===== config.mk =====
export PLATFORM = ihp-sg13g2
export DESIGN_NAME = chip_drop_animator
export DESIGN_NICKNAME = d
export VERILOG_FILES = /design/src/rtl/connect4_pkg.sv /design/src/rtl/landing_row_finder.sv /design/src/rtl/chip_drop_animator.sv
export SDC_FILE = /design/constraint.sdc
export NUM_CORES = 1
export LEC_CHECK = 0
export ABC_CLOCK_PERIOD_IN_PS = 2450
export BUFFER_PORTS_ARGS = -buffer_cell sg13g2_buf_2
export CORE_ASPECT_RATIO = 1.75
export CORE_UTILIZATION = 51
export DETAILED_ROUTE_END_ITERATION = 6
export GPL_TIMING_DRIVEN = 0
export PLACE_DENSITY = 0.82
export SETUP_SLACK_MARGIN = 0.2
export SKIP_LAST_GASP = 1
export SYNTH_ARGS = -nofsm -noshare
export SYNTH_HDL_FRONTEND = slang
export SYNTH_HIERARCHICAL = 1
export SYNTH_SLANG_ARGS = --single-unit

===== constraint.sdc =====
create_clock -name vga_clock -period 2.45 [get_ports vga_clock]
set_input_delay 0.3675 -clock vga_clock [delete_from_list [all_inputs] [get_ports vga_clock]]
set_output_delay 0.3675 -clock vga_clock [all_outputs]
set_load 0.005 [all_outputs]

===== src/rtl/connect4_pkg.sv =====
// Shared Connect Four board geometry, cell indexing and drop-animation states.
//   ROWS/COLS   : board dimensions (row 0 is the bottom row)
//   idx()       : flat occupancy bit index for (row, col) = row*7 + col
//   drop_state_t: states of the chip-drop sequencer
package connect4_pkg;

    localparam int unsigned ROWS  = 6;
    localparam int unsigned COLS  = 7;
    localparam int unsigned CELLS = ROWS * COLS;
    localparam int unsigned ROW_W = 3;
    localparam int unsigned COL_W = 3;
    localparam int unsigned IDX_W = 6;
    localparam int unsigned CNT_W = 8;

    typedef enum logic [2:0] {
        ST_IDLE   = 3'd0,
        ST_CHECK  = 3'd1,
        ST_FALL   = 3'd2,
        ST_BOUNCE = 3'd3,
        ST_SETTLE = 3'd4,
        ST_COMMIT = 3'd5
    } drop_state_t;

    function automatic logic [IDX_W-1:0] idx(input logic [ROW_W-1:0] row,
                                             input logic [COL_W-1:0] col);
        return IDX_W'(32'(row) * 32'(COLS) + 32'(col));
    endfunction

endpackage


===== src/rtl/landing_row_finder.sv =====
// Combinational landing-row lookup for one column of the board.
//   occupancy_i : 42-bit combined occupancy (both players), bit = row*7 + col
//   col_i       : column to probe (values above 6 are treated as full)
//   land_row_o  : lowest empty row in the column (0 when the column is full)
//   full_o      : column has no empty cell, or column is out of range
module landing_row_finder
    import connect4_pkg::*;
(
    input  logic [CELLS-1:0] occupancy_i,
    input  logic [COL_W-1:0] col_i,
    output logic [ROW_W-1:0] land_row_o,
    output logic             full_o
);

    logic [ROWS-1:0] col_bits;

    // Gather the column's cells; an out-of-range column reads as all occupied.
    always_comb begin
        col_bits = '1;
        for (int c = 0; c < int'(COLS); c++) begin
            if (col_i == COL_W'(c)) begin
                for (int r = 0; r < int'(ROWS); r++) begin
                    col_bits[r] = occupancy_i[idx(ROW_W'(r), COL_W'(c))];
                end
            end
        end
    end

    // Scan top-down so the lowest clear row wins.
    always_comb begin
        land_row_o = '0;
        for (int r = int'(ROWS) - 1; r >= 0; r--) begin
            if (!col_bits[r]) begin
                land_row_o = ROW_W'(r);
            end
        end
        full_o = &col_bits;
    end

endmodule


===== src/rtl/chip_drop_animator.sv =====
// Falling-chip animation sequencer for the Connect Four board.
// Accepts a drop request, finds the landing row, walks anim_row down from the
// top row paced by frame_tick, rests at the landing row, then pulses commit.
// Optional macro DROP_BOUNCE_EN adds a one-row bounce before settling (L<5).
//   vga_clock, reset_n (sync, active-low)
//   frame_tick                         : per-frame pacing pulse
//   drop_req/drop_col/drop_player      : drop request, taken while drop_ready
//   color_p0/color_p1                  : board occupancy per player
//   drop_ready/drop_reject             : handshake status
//   anim_active/anim_col/anim_row/anim_player : display overlay
//   commit_valid/commit_col/commit_row/commit_player : board write pulse
module chip_drop_animator
    import connect4_pkg::*;
#(
    parameter int unsigned FRAMES_PER_ROW = 4,
    parameter int unsigned SETTLE_FRAMES  = 8
) (
    input  logic             vga_clock,
    input  logic             reset_n,
    input  logic             frame_tick,
    input  logic             drop_req,
    input  logic [COL_W-1:0] drop_col,
    input  logic             drop_player,
    input  logic [CELLS-1:0] color_p0,
    input  logic [CELLS-1:0] color_p1,
    output logic             drop_ready,
    output logic             drop_reject,
    output logic             anim_active,
    output logic [COL_W-1:0] anim_col,
    output logic [ROW_W-1:0] anim_row,
    output logic             anim_player,
    output logic             commit_valid,
    output logic [COL_W-1:0] commit_col,
    output logic [ROW_W-1:0] commit_row,
    output logic             commit_player
);

    localparam logic [CNT_W-1:0] FALL_LAST   = CNT_W'(FRAMES_PER_ROW - 1);
    localparam logic [CNT_W-1:0] SETTLE_LAST = CNT_W'(SETTLE_FRAMES - 1);
    localparam logic [ROW_W-1:0] TOP_ROW     = ROW_W'(ROWS - 1);

    drop_state_t      state_q, state_d;
    logic [CNT_W-1:0] cnt_q, cnt_d;
    logic [COL_W-1:0] col_q, col_d;
    logic             player_q, player_d;
    logic [ROW_W-1:0] land_q, land_d;
    logic             drop_ready_q, drop_ready_d;
    logic             drop_reject_q, drop_reject_d;
    logic             anim_active_q, anim_active_d;
    logic [COL_W-1:0] anim_col_q, anim_col_d;
    logic [ROW_W-1:0] anim_row_q, anim_row_d;
    logic             anim_player_q, anim_player_d;
    logic             commit_valid_q, commit_valid_d;
    logic [COL_W-1:0] commit_col_q, commit_col_d;
    logic [ROW_W-1:0] commit_row_q, commit_row_d;
    logic             commit_player_q, commit_player_d;

    logic [ROW_W-1:0] land_row;
    logic             col_full;

    landing_row_finder u_finder (
        .occupancy_i (color_p0 | color_p1),
        .col_i       (col_q),
        .land_row_o  (land_row),
        .full_o      (col_full)
    );

    // Next-state and registered-output logic.
    always_comb begin
        state_d         = state_q;
        cnt_d           = cnt_q;
        col_d           = col_q;
        player_d        = player_q;
        land_d          = land_q;
        drop_reject_d   = 1'b0;
        anim_active_d   = anim_active_q;
        anim_col_d      = anim_col_q;
        anim_row_d      = anim_row_q;
        anim_player_d   = anim_player_q;
        commit_valid_d  = 1'b0;
        commit_col_d    = commit_col_q;
        commit_row_d    = commit_row_q;
        commit_player_d = commit_player_q;

        case (state_q)
            ST_IDLE: begin
                if (drop_req) begin
                    col_d    = drop_col;
                    player_d = drop_player;
                    state_d  = ST_CHECK;
                end
            end
            ST_CHECK: begin
                if (col_full) begin
                    drop_reject_d = 1'b1;
                    state_d       = ST_IDLE;
                end else begin
                    anim_active_d = 1'b1;
                    anim_row_d    = TOP_ROW;
                    anim_col_d    = col_q;
                    anim_player_d = player_q;
                    land_d        = land_row;
                    cnt_d         = '0;
                    state_d       = ST_FALL;
                end
            end
            ST_FALL: begin
                if (frame_tick) begin
                    if (cnt_q == FALL_LAST) begin
                        cnt_d = '0;
                        if (anim_row_q > land_q) begin
                            anim_row_d = anim_row_q - ROW_W'(1);
                        end else begin
`ifdef DROP_BOUNCE_EN
                            if (land_q < TOP_ROW) begin
                                anim_row_d = land_q + ROW_W'(1);
                                state_d    = ST_BOUNCE;
                            end else begin
                                state_d = ST_SETTLE;
                            end
`else
                            state_d = ST_SETTLE;
`endif
                        end
                    end else begin
                        cnt_d = cnt_q + CNT_W'(1);
                    end
                end
            end
`ifdef DROP_BOUNCE_EN
            ST_BOUNCE: begin
                if (frame_tick) begin
                    if (cnt_q == FALL_LAST) begin
                        cnt_d      = '0;
                        anim_row_d = land_q;
                        state_d    = ST_SETTLE;
                    end else begin
                        cnt_d = cnt_q + CNT_W'(1);
                    end
                end
            end
`endif
            ST_SETTLE: begin
                if (frame_tick) begin
                    if (cnt_q == SETTLE_LAST) begin
                        cnt_d           = '0;
                        commit_valid_d  = 1'b1;
                        commit_col_d    = col_q;
                        commit_row_d    = land_q;
                        commit_player_d = player_q;
                        state_d         = ST_COMMIT;
                    end else begin
                        cnt_d = cnt_q + CNT_W'(1);
                    end
                end
            end
            ST_COMMIT: begin
                // Overlay stays up through the commit cycle, drops on IDLE entry.
                anim_active_d = 1'b0;
                state_d       = ST_IDLE;
            end
            default: begin
                state_d = ST_IDLE;
            end
        endcase

        drop_ready_d = (state_d == ST_IDLE);
    end

    // State and output registers.
    always_ff @(posedge vga_clock) begin
        if (!reset_n) begin
            state_q         <= ST_IDLE;
            cnt_q           <= '0;
            col_q           <= '0;
            player_q        <= 1'b0;
            land_q          <= '0;
            drop_ready_q    <= 1'b1;
            drop_reject_q   <= 1'b0;
            anim_active_q   <= 1'b0;
            anim_col_q      <= '0;
            anim_row_q      <= '0;
            anim_player_q   <= 1'b0;
            commit_valid_q  <= 1'b0;
            commit_col_q    <= '0;
            commit_row_q    <= '0;
            commit_player_q <= 1'b0;
        end else begin
            state_q         <= state_d;
            cnt_q           <= cnt_d;
            col_q           <= col_d;
            player_q        <= player_d;
            land_q          <= land_d;
            drop_ready_q    <= drop_ready_d;
            drop_reject_q   <= drop_reject_d;
            anim_active_q   <= anim_active_d;
            anim_col_q      <= anim_col_d;
            anim_row_q      <= anim_row_d;
            anim_player_q   <= anim_player_d;
            commit_valid_q  <= commit_valid_d;
            commit_col_q    <= commit_col_d;
            commit_row_q    <= commit_row_d;
            commit_player_q <= commit_player_d;
        end
    end

    assign drop_ready    = drop_ready_q;
    assign drop_reject   = drop_reject_q;
    assign anim_active   = anim_active_q;
    assign anim_col      = anim_col_q;
    assign anim_row      = anim_row_q;
    assign anim_player   = anim_player_q;
    assign commit_valid  = commit_valid_q;
    assign commit_col    = commit_col_q;
    assign commit_row    = commit_row_q;
    assign commit_player = commit_player_q;

endmodule


Yosys cells after proc, flatten, opt, wreduce, memory -nomap -nowiden
Cells that the tools add are included.
{"block": "classes", "eq_ne": 17, "mul": 0, "order_cmp": 1, "bitwise": 2, "div_mod_pow": 0, "reduce_logical": 15, "n_shift": 0, "muxes": 36, "addsub": 2}
{"cell": "two-way mux 3 bit", "count": 16}
{"cell": "two-way mux 6 bit", "count": 7}
{"cell": "bitwise OR 42 bit", "count": 1}
{"cell": "two-way mux 8 bit", "count": 5}
{"cell": "one-hot mux 8 bit (3 select lines)", "count": 1}
{"cell": "equality test 3 bit, second input constant", "count": 5}
{"cell": "one-hot mux 3 bit (4 select lines)", "count": 1}
{"cell": "inequality test 2 bit, second input constant", "count": 5}
{"cell": "equality test 3 x 2 -> 1 bit, second input constant", "count": 3}
{"cell": "zero test 3 bit", "count": 3}
{"cell": "adder 8 x 1 -> 8 bit, second input constant", "count": 1}
{"cell": "equality test 8 x 2 -> 1 bit, second input constant", "count": 1}
{"cell": "equality test 8 x 3 -> 1 bit, second input constant", "count": 1}
{"cell": "AND reduction 2 bit", "count": 4}
{"cell": "equality test 3 x 1 -> 1 bit, second input constant", "count": 2}
{"cell": "one-hot mux 3 bit (2 select lines)", "count": 1}
{"cell": "AND reduction 3 bit", "count": 2}
{"cell": "AND reduction 6 bit", "count": 1}
{"cell": "AND reduction 5 bit", "count": 1}
{"cell": "AND reduction 4 bit", "count": 1}
{"cell": "nonzero test 2 bit", "count": 2}
{"cell": "greater-than comparator 3 bit", "count": 1}
{"cell": "two-way mux 1 bit", "count": 3}
{"cell": "nonzero test 3 bit", "count": 1}
{"cell": "4 further kinds", "count": 4}
{"block": "word_totals", "mem_count": 0, "romBits": 0, "ram_bits": 0, "ff_bits": 36, "elab_cells": 88, "latch_bits": 0}

Longest topological paths before layout
Gate-level depths: netlist of the first run.
{"block": "depth", "word_depth": 14, "ltp_mapped": 13}

By module
Netlist of the first run, hierarchy kept.
{"module": "chip_drop_animator", "cells_each": 239, "area_per_inst_um2": 3750.3, "instances": 1, "seq_area_each_um2": 1763.6}
{"module": "landing_row_finder", "cells_each": 79, "area_per_inst_um2": 876.2, "instances": 1, "seq_area_each_um2": 0.0}

Worst setup path after synthesis of the first run
Ideal clock, no wire load.
{"block": "synth_path", "kind": "input port to flip-flop", "startpoint": "input color_p0[11]", "endpoint": "register anim_row_q[1] (netlist: anim_row[1])", "path_stages": 13, "required_time_ps": 2328, "arrival_time_ps": 1613, "setup_slack_ps": 716, "cell_sequence": "or2_1 nand2b_1 a22oi_1 o21ai_1 o21ai_1 nand4_1 nor2_1 inv_1 nand3_1 buf_1 nand3_1 a21o_1 nand3_1"}
{"block": "synth_via", "elab_chain_cells": 7}
{"item": "from (decl)", "line": "chip_drop_animator.sv:24", "source": "input logic [CELLS-1:0] color_p0,"}
{"item": "bitwise OR 42 bit", "line": "chip_drop_animator.sv:62", "source": ".occupancy_i (color_p0 | color_p1),"}
{"item": "two-way mux 6 bit (3 in series)", "line": "landing_row_finder.sv:21", "source": "if (col_i == COL_W'(c)) begin"}
{"item": "AND reduction 6 bit", "line": "landing_row_finder.sv:37", "source": "full_o = &col_bits;"}
{"item": "via col_full", "line": "chip_drop_animator.sv:59", "source": "logic col_full;"}
{"item": "inequality test 2 bit (no source line)"}
{"item": "AND reduction 5 bit (no source line)"}
{"item": "to (signal assigned)", "line": "chip_drop_animator.sv:198", "source": "anim_row_q <= anim_row_d;"}
{"item": "to (decl)", "line": "chip_drop_animator.sv:51", "source": "logic [ROW_W-1:0] anim_row_q, anim_row_d;"}
The timed path passes the listed nets, and every way through them passes these cells.
A chain may end at the register's enable or synchronous reset.

Final worst setup path of the first run
{"block": "layout_path", "startpoint": "register col_q[0]", "endpoint": "register cnt_q[7]"}
{"block": "layout_via", "elab_chain_cells": 11}
{"item": "from (decl)", "line": "chip_drop_animator.sv:44", "source": "logic [COL_W-1:0] col_q, col_d;"}
{"item": "from (signal assigned)", "line": "chip_drop_animator.sv:191", "source": "col_q <= col_d;"}
{"item": "zero test 3 bit", "line": "landing_row_finder.sv:21"}
{"item": "two-way mux 6 bit (6 in series)", "line": "landing_row_finder.sv:21"}
{"item": "two-way mux 6 bit (*)", "line": "landing_row_finder.sv:21"}
{"item": "AND reduction 6 bit (*)", "line": "landing_row_finder.sv:37"}
{"item": "via col_full", "line": "chip_drop_animator.sv:59"}
{"item": "inequality test 2 bit (no source line) (*)"}
{"item": "AND reduction 4 bit (no source line) (*)"}
{"item": "to (signal assigned)", "line": "chip_drop_animator.sv:190", "source": "cnt_q <= cnt_d;"}
{"item": "to (decl)", "line": "chip_drop_animator.sv:43", "source": "logic [CNT_W-1:0] cnt_q, cnt_d;"}
The timed path passes the listed nets; every way through them passes the cells marked *.

==> results of run 1 <==
-- worst register-to-register path, delay by kind of cell (launching register included) --
| family | cells | stage delay [ps] |
|---|---|---|
| DFF | 1 | 240 |
| buffers and inverters | 6 | 800 |
| AOI/OAI and AO/OA | 3 | 330 |
| muxes | 1 | 90 |
| and+or+nand+nor | 5 | 570 |
-- registers in the layout, indices dropped and copies added (netlist names) --
signal,cells
anim_active,1
anim_col,3
anim_player,1
anim_row,3
cnt_q,8
col_q,3
commit_col,3
commit_player,1
commit_row,3
commit_valid,1
drop_ready,1
drop_reject,1
land_q,3
player_q,1
state_q,3
-- cell families (layout without fill, tap and decap cells) --
group                  after synthesis  in the layout
buffers and inverters               27            167
other                                1             36
multiplexers                        16             16
AO/OA/AOI/OAI                       62             62
flip-flops                          36             36
AND/OR/NAND/NOR                    176            176
-- per-layer routing --
layer / track usage / vias up
Metal2: 0.252 / 1160
Metal5: 0 / -
Metal4: 0.0150 / 0
Metal3: 0.120 / 92
Metal1: - / 1427
-- path summary, 6_finish.rpt --
| kind | start | end | slack, ps | cells past startpoint |
|---|---|---|---|---|
| setup / recovery | col_q[0]$_SDFFE_PN0P_ | cnt_q[7]$_SDFFE_PN0P_ | 310 | 15 |
| hold / removal | anim_player$_SDFFE_PN0P_ | anim_player$_SDFFE_PN0P_ | 310 | 2 |
| setup reg to reg | col_q[0]$_SDFFE_PN0P_ | cnt_q[7]$_SDFFE_PN0P_ | 310 | 15 |
| hold reg to reg | anim_player$_SDFFE_PN0P_ | anim_player$_SDFFE_PN0P_ | 310 | 2 |
-- repair_timing --
item,CTS,global route
setup endpoints to repair,10,14
setup buffers,3,3
pin swaps,3,4
hold buffers,0,0
resized for setup,2,4
-- metrics by stage --
step | setup slack (ps) | hold WS (ps)
floorplan | 716 | 274
global placement | 274 | 277
detailed placement | 3.62 | 297
CTS | 205 | 310
global route | 169 | 338
finish | 314 | 309
-- layout by cell type (no fill, tap or decap), types with 5 or more instances in the layout --
cell type,count
o21ai_1,23
tiehi,36
nand4_1,5
and2_1,15
nor2b_1,10
mux2_1,14
nand3_1,9
a22oi_1,7
nand3b_1,9
or2_1,47
nand2_1,30
buf_1,19
buf_4,12
dfrbpq_1,34
buf_2,113
inv_1,18
nor3_1,5
nand2b_1,13
a21oi_1,25
nor2b_2,5
nor2_1,13
-- where the power goes --
group | internal (uW) | switching, uW
Sequential | 818 | 13.6
Clock | 139 | 137
Combinational | 133 | 117
Total | 1090 | 268
-- cell usage after synthesis (all sizes together) --
cell type	number	area, um^2
a21o	4	50.8
a21oi	26	241
a221oi	2	29.0
a22oi	7	75.9
and2	16	147
and3	3	38.1
and4	1	14.5
buf	13	214
dfrbpq	36	1760
inv	14	76.2
mux2	14	254
mux4	2	76.2
nand2	31	229
nand2b	13	118
nand3	9	81.6
nand3b	9	114
nand4	5	54.4
nor2	15	112
nor2b	15	154
nor3	7	78.0
nor4	2	21.8
o21ai	23	209
or2	47	426
or3	2	25.4
or4	1	14.5
tiehi	1	7.26
-- layout make-up --
class                   count  area, um^2  area share
flip-flops and latches     36        1770       0.286
plain buffers              13         214      0.0347
tie cells                  36         261      0.0423
clock inverters             4        21.8     0.00353
clock buffers               9         131      0.0212
repair buffers            127        1130       0.183
inverters                  14        76.2      0.0123
multi-input cells         254        2570       0.416
==> results.md, run 1 <==
* Tap cells at 0
* Max stage delay on crit path at 240 ps
* Power, Total at 1360 uW
* Register area share after synthesis at 0.381
* Total routed wirelength at 11500 um
* Grt ovf at 0
* Root buf cell: buf_4
* Crit path max-delay family: buffers and inverters
* Final Max Slew Viols at 0
* Placed Instances at 474
* Largest family of logic cells by synthesized area: simple AND/OR/NAND/NOR gates
* Io pins at 110
* CP arrival at 2250 ps
* DRC errors left at 0
* Critical Path Start Type: register
* Worst Path Buf+Inv at 6
* Wl on Metal2 at 6380 um
* Final core utilization at 0.714
* H-tree Lvls at 3
* Clk slew on worst S/H paths at 40 ps
* Layout area overhead at 33.4%
* Max-cap violations at 0
* CP cell instances: buf_8, buf_1, nor2b_2, a22oi_1, o21ai_1, o21ai_1, nand4_1, buf_2, nor2_2, inv_1, nand3_1, buf_1, buf_4, and3_1, mux2_1
* Crit Path Max Fanout at 8
* Routed Antenna Nets at 0
* Die area at 0.0172 mm^2
* Min Tclk post-route at 2140 ps
* Compound-Gate Fraction of Synth Area at 0.131
* Pwr dens at 220 mW/mm^2
* Final setup TNS at 0 ps
* Number of global-route vias before repair at 2565
* Layout Nets at 583
* Placed cell areas at 0.00596 mm^2
* Row cnt at 32
* Critical Path Sink Type: register
* Avg Cell Area, Syn at 14.5 um^2
* Via count at 2679
* Routed Metal4 length at 751 um
* RD Place Congestion at 0.627
* Status: completed
* Share of post-route cells with drive strength above 1 at 0.292
* Largest net degree at the start of global routing at 9
* RSZ-0062 raised after global routing: true
* Mapped cell area at 0.00463 mm^2
* Final instance area at 0.00617 mm^2
* Per-cell routed wire length at 23.2 um
* Non-filler cells, final at 493
* Metal3 Wirelength at 4320 um
* WS Path Type: reg -> reg
* First-pass GRT wire length at 17200 um
* Diode count at 0
* Die width at 107 um
* Worst EP required at 2560 ps
* # fillers at 441
* First-pass DRT Iterations at 4
* I/O Buffers at 109
* HPWL after detailed placement at 9710 um
* Fraction of the mapped netlist area in simple logic gates at 0.352
* Slew HR at 0.892
* Fmax at 468 MHz
* Starting density of the core at 0.535
* XOR/XNOR Fraction of Synth Area at 0
* DRT iter0 DRCs at 231
* GR Util All Layers at 0.0933
* Library cells used by synthesis at 36
* P_leak at 0.189 uW
* Yosys warns at 4
* Via density at 5.43
* CTS buffer count at 9
* Post-synthesis mux area share at 0.0714
* Max-fanout violation count at 0
* Slowest-stage cell, CP: dfrbpq_2
* Max Used Layer: Metal4
* Least-Margin Pin Slew at 271 ps
* Initial antenna violation count at 0
* Core ar. at 0.00865 mm^2
* Vert. Die Dim at 161 um
* Clock Path Buffers at 2
* Hold Crit Class: reg -> reg
* Clk Latency, worst-skew pair at 230 ps
* IR drop worst, VDD at 0.00201 V
* Final Hold Vio Count at 0
* CTS tree: built
* Clock Sink Count at 36
* Final clock skew at 6.97 ps
* FF+latch count, synth at 36
* Synth Instances at 318
* Period utilization at 0.872
* Setup-failing EPs final at 0
Note: power is estimated with default switching activity, not from simulation.
==> inputs of run 2 (changes only) <==
Settings changed: PLACE_DENSITY 0.82 to 0.9.
==> run 2 against run 1 <==
  * Core utilization is 0.21 points higher
  * Hold slack worse by 15 ps
  * Non-clock buffer count rose by 2
  * Sequential share of layout area fell by 0.084 points
  * Final area grew 0.29%
  * Clock skew down 2.2 ps
  * Total power is 0.22% higher
  * Critical endpoint unchanged
  * Largest power group unchanged
==> results.md, run 2 (synthesis results as in run 1) <==
* Status: completed
* Final Hold Vio Count at 0 (unchanged)
* DRT iter0 DRCs at 184 (-20%)
* IR drop worst, VDD at 0.00282 V (+40%)
* Max-fanout violation count at 0 (unchanged)
* DRC errors left at 0 (unchanged)
* Row cnt at 32 (unchanged)
* Largest net degree at the start of global routing at 9 (unchanged)
* Commonest non-fill, non-tap cell in the layout: buf_2
* Most frequent cells in the layout: buf_2, or2_1, tiehi
* Core ar. at 0.00865 mm^2 (unchanged)
* Critical Path Start Type: register
* Min Tclk post-route at 2070 ps (-65.5 ps)
* CP startpoint: col_q[0]$_SDFFE_PN0P_
* Hold Crit Class: reg -> reg
* Share of post-route cells with drive strength above 1 at 0.289 (-0.00320)
* Crit Path Max Fanout at 8 (unchanged)
* Diode count at 0 (unchanged)
* Die width at 107 um (unchanged)
* Final Max Slew Viols at 0 (unchanged)
* Placed cell areas at 0.00596 mm^2 (unchanged)
* Routed Antenna Nets at 0 (unchanged)
* WS Path Type: reg -> reg
* Worst EP required at 2560 ps (about the same)
* FF-to-FF setup slack at 380 ps (+70 ps)
* Fmax at 483 MHz (+3.2%)
* Worst reg2reg startpoint: col_q[0]$_SDFFE_PN0P_
* CTS buffer count at 9 (unchanged)
* First-pass GRT wire length at 17900 um (+4.0%)
* CP Capture Point: cnt_q[7]$_SDFFE_PN0P_
* Pwr dens at 220 mW/mm^2 (about the same)
* Max-cap violations at 0 (unchanged)
* Tap cells at 0 (unchanged)
* HPWL after detailed placement at 9970 um (+2.7%)
* RD Place Congestion at 0.636 (+1.4%)
* Period utilization at 0.845 (-0.0267)
* I/O Buffers at 109 (unchanged)
* H-tree Lvls at 3 (unchanged)
* GR Util All Layers at 0.0972 (+0.00391)
* Final setup TNS at 0 ps (unchanged)
* Final clock skew at 4.75 ps (-2.22 ps)
* CP arrival at 2180 ps (-70 ps)
* Vert. Die Dim at 161 um (unchanged)
* First-pass DRT Iterations at 4 (unchanged)
* R2R depth at 14 (-1)
* Layout area overhead at 33.8%
* Clock Sink Count at 36 (unchanged)
* Root buf cell: buf_4
* Per-cell routed wire length at 24.3 um (+4.5%)
* Clk Latency, worst-skew pair at 230 ps (about the same)
* Hold buffer count at CTS at 0 (unchanged)
* Io pins at 110 (unchanged)
* Setup-failing EPs final at 0 (unchanged)
* Critical Path Sink Type: register
* RSZ-0062 raised after global routing: false
* Starting density of the core at 0.535 (unchanged)
* Number of flip-flops in the largest register at 8 (unchanged)
* Reg-to-reg critical path endpoint: cnt_q[7]$_SDFFE_PN0P_
* Via count at 2751 (+2.7%)
* Layout Nets at 585 (+0.34%)
* Die area at 0.0172 mm^2 (unchanged)
* Via density at 5.56 (+2.3%)
* Slew HR at 0.901 (+0.00934)
* Final instance area at 0.00619 mm^2 (+0.29%)
* P_leak at 0.191 uW (+0.77%)
* Number of global-route vias before repair at 2638 (+2.8%)
* Initial antenna violation count at 0 (unchanged)
* Largest Register: cnt_q
* Least-Margin Pin Slew at 247 ps (-23.4 ps)
* Clock Path Buffers at 2 (unchanged)
* CTS tree: built
* Clk slew on worst S/H paths at 40 ps (about the same)
* Grt ovf at 0 (unchanged)
* Total routed wirelength at 12000 um (+4.9%)
run 2: cell types whose count changed in the layout (fill, tap and decap cells not counted):
cell	delta
buf_4	+1
buf_1	+3
buf_2	-2
run 2: report_power, final:
| group | internal [uW] | switching, uW |
|---|---|---|
| Combinational | 134 | 119 |
| Sequential | 818 | 13.6 |
| Clock | 139 | 138 |
| Total | 1090 | 270 |
run 2: what timing repair did:
action,CTS,global route
endpoints found under the setup margin,8,14
pin swaps,0,5
gates resized for setup,2,4
setup buffers,0,8
run 2: routing by layer:
metal | track usage | share of wire | routed length [um]
Metal5 | 0 | 0.0022 | 26
Metal4 | 0.0102 | 0.065 | 777
Metal3 | 0.133 | 0.39 | 4680
Metal2 | 0.258 | 0.54 | 6530
run 2: worst min path at each step:
stage	start	to	slack [ps]	cells after the start
4_1_cts	anim_active$_SDFFE_PN0P_	anim_active$_SDFFE_PN0P_	300	2
3_5_place_dp	anim_active$_SDFFE_PN0P_	anim_active$_SDFFE_PN0P_	290	2
5_1_grt	anim_active$_SDFFE_PN0P_	anim_active$_SDFFE_PN0P_	310	2
2_1_floorplan	anim_active$_SDFFE_PN0P_	anim_active$_SDFFE_PN0P_	270	2
6_report	anim_active$_SDFFE_PN0P_	anim_active$_SDFFE_PN0P_	290	2
3_3_place_gp	anim_active$_SDFFE_PN0P_	anim_active$_SDFFE_PN0P_	280	2
run 2: final cells by class:
type | instances | area [um^2]
tie cells | 36 | 261
multi-input cells | 254 | 2570
clock buffers | 9 | 131
inverters | 14 | 76.2
repair buffers | 129 | 1150
plain buffers | 13 | 214
flip-flops and latches | 36 | 1770
clock inverters | 4 | 21.8
fillers | 434 | 2460
run 2: through the flow:
stage	util	worst slack (ps)	std cells	power, uW	hold slack, ps
after global routing	0.716	186	495	1420	311
after detailed placement	0.689	56.8	474	1080	286
after global placement	0.678	314	462	1060	275
final	0.716	379	495	1360	294
after CTS	0.707	200	487	1350	297
after floorplan	-	716	353	983	274
run 2: critical path, cell delays in order (launching register included):
cell      delay (ps)
dfrbpq_2         240
buf_8            100
buf_1            170
nor2b_2          110
a22oi_1          110
o21ai_1           60
o21ai_1          180
nand4_1          190
nor2_2           110
inv_1             90
nand3_1           70
buf_1            130
buf_4            160
and3_1           130
mux2_1           100
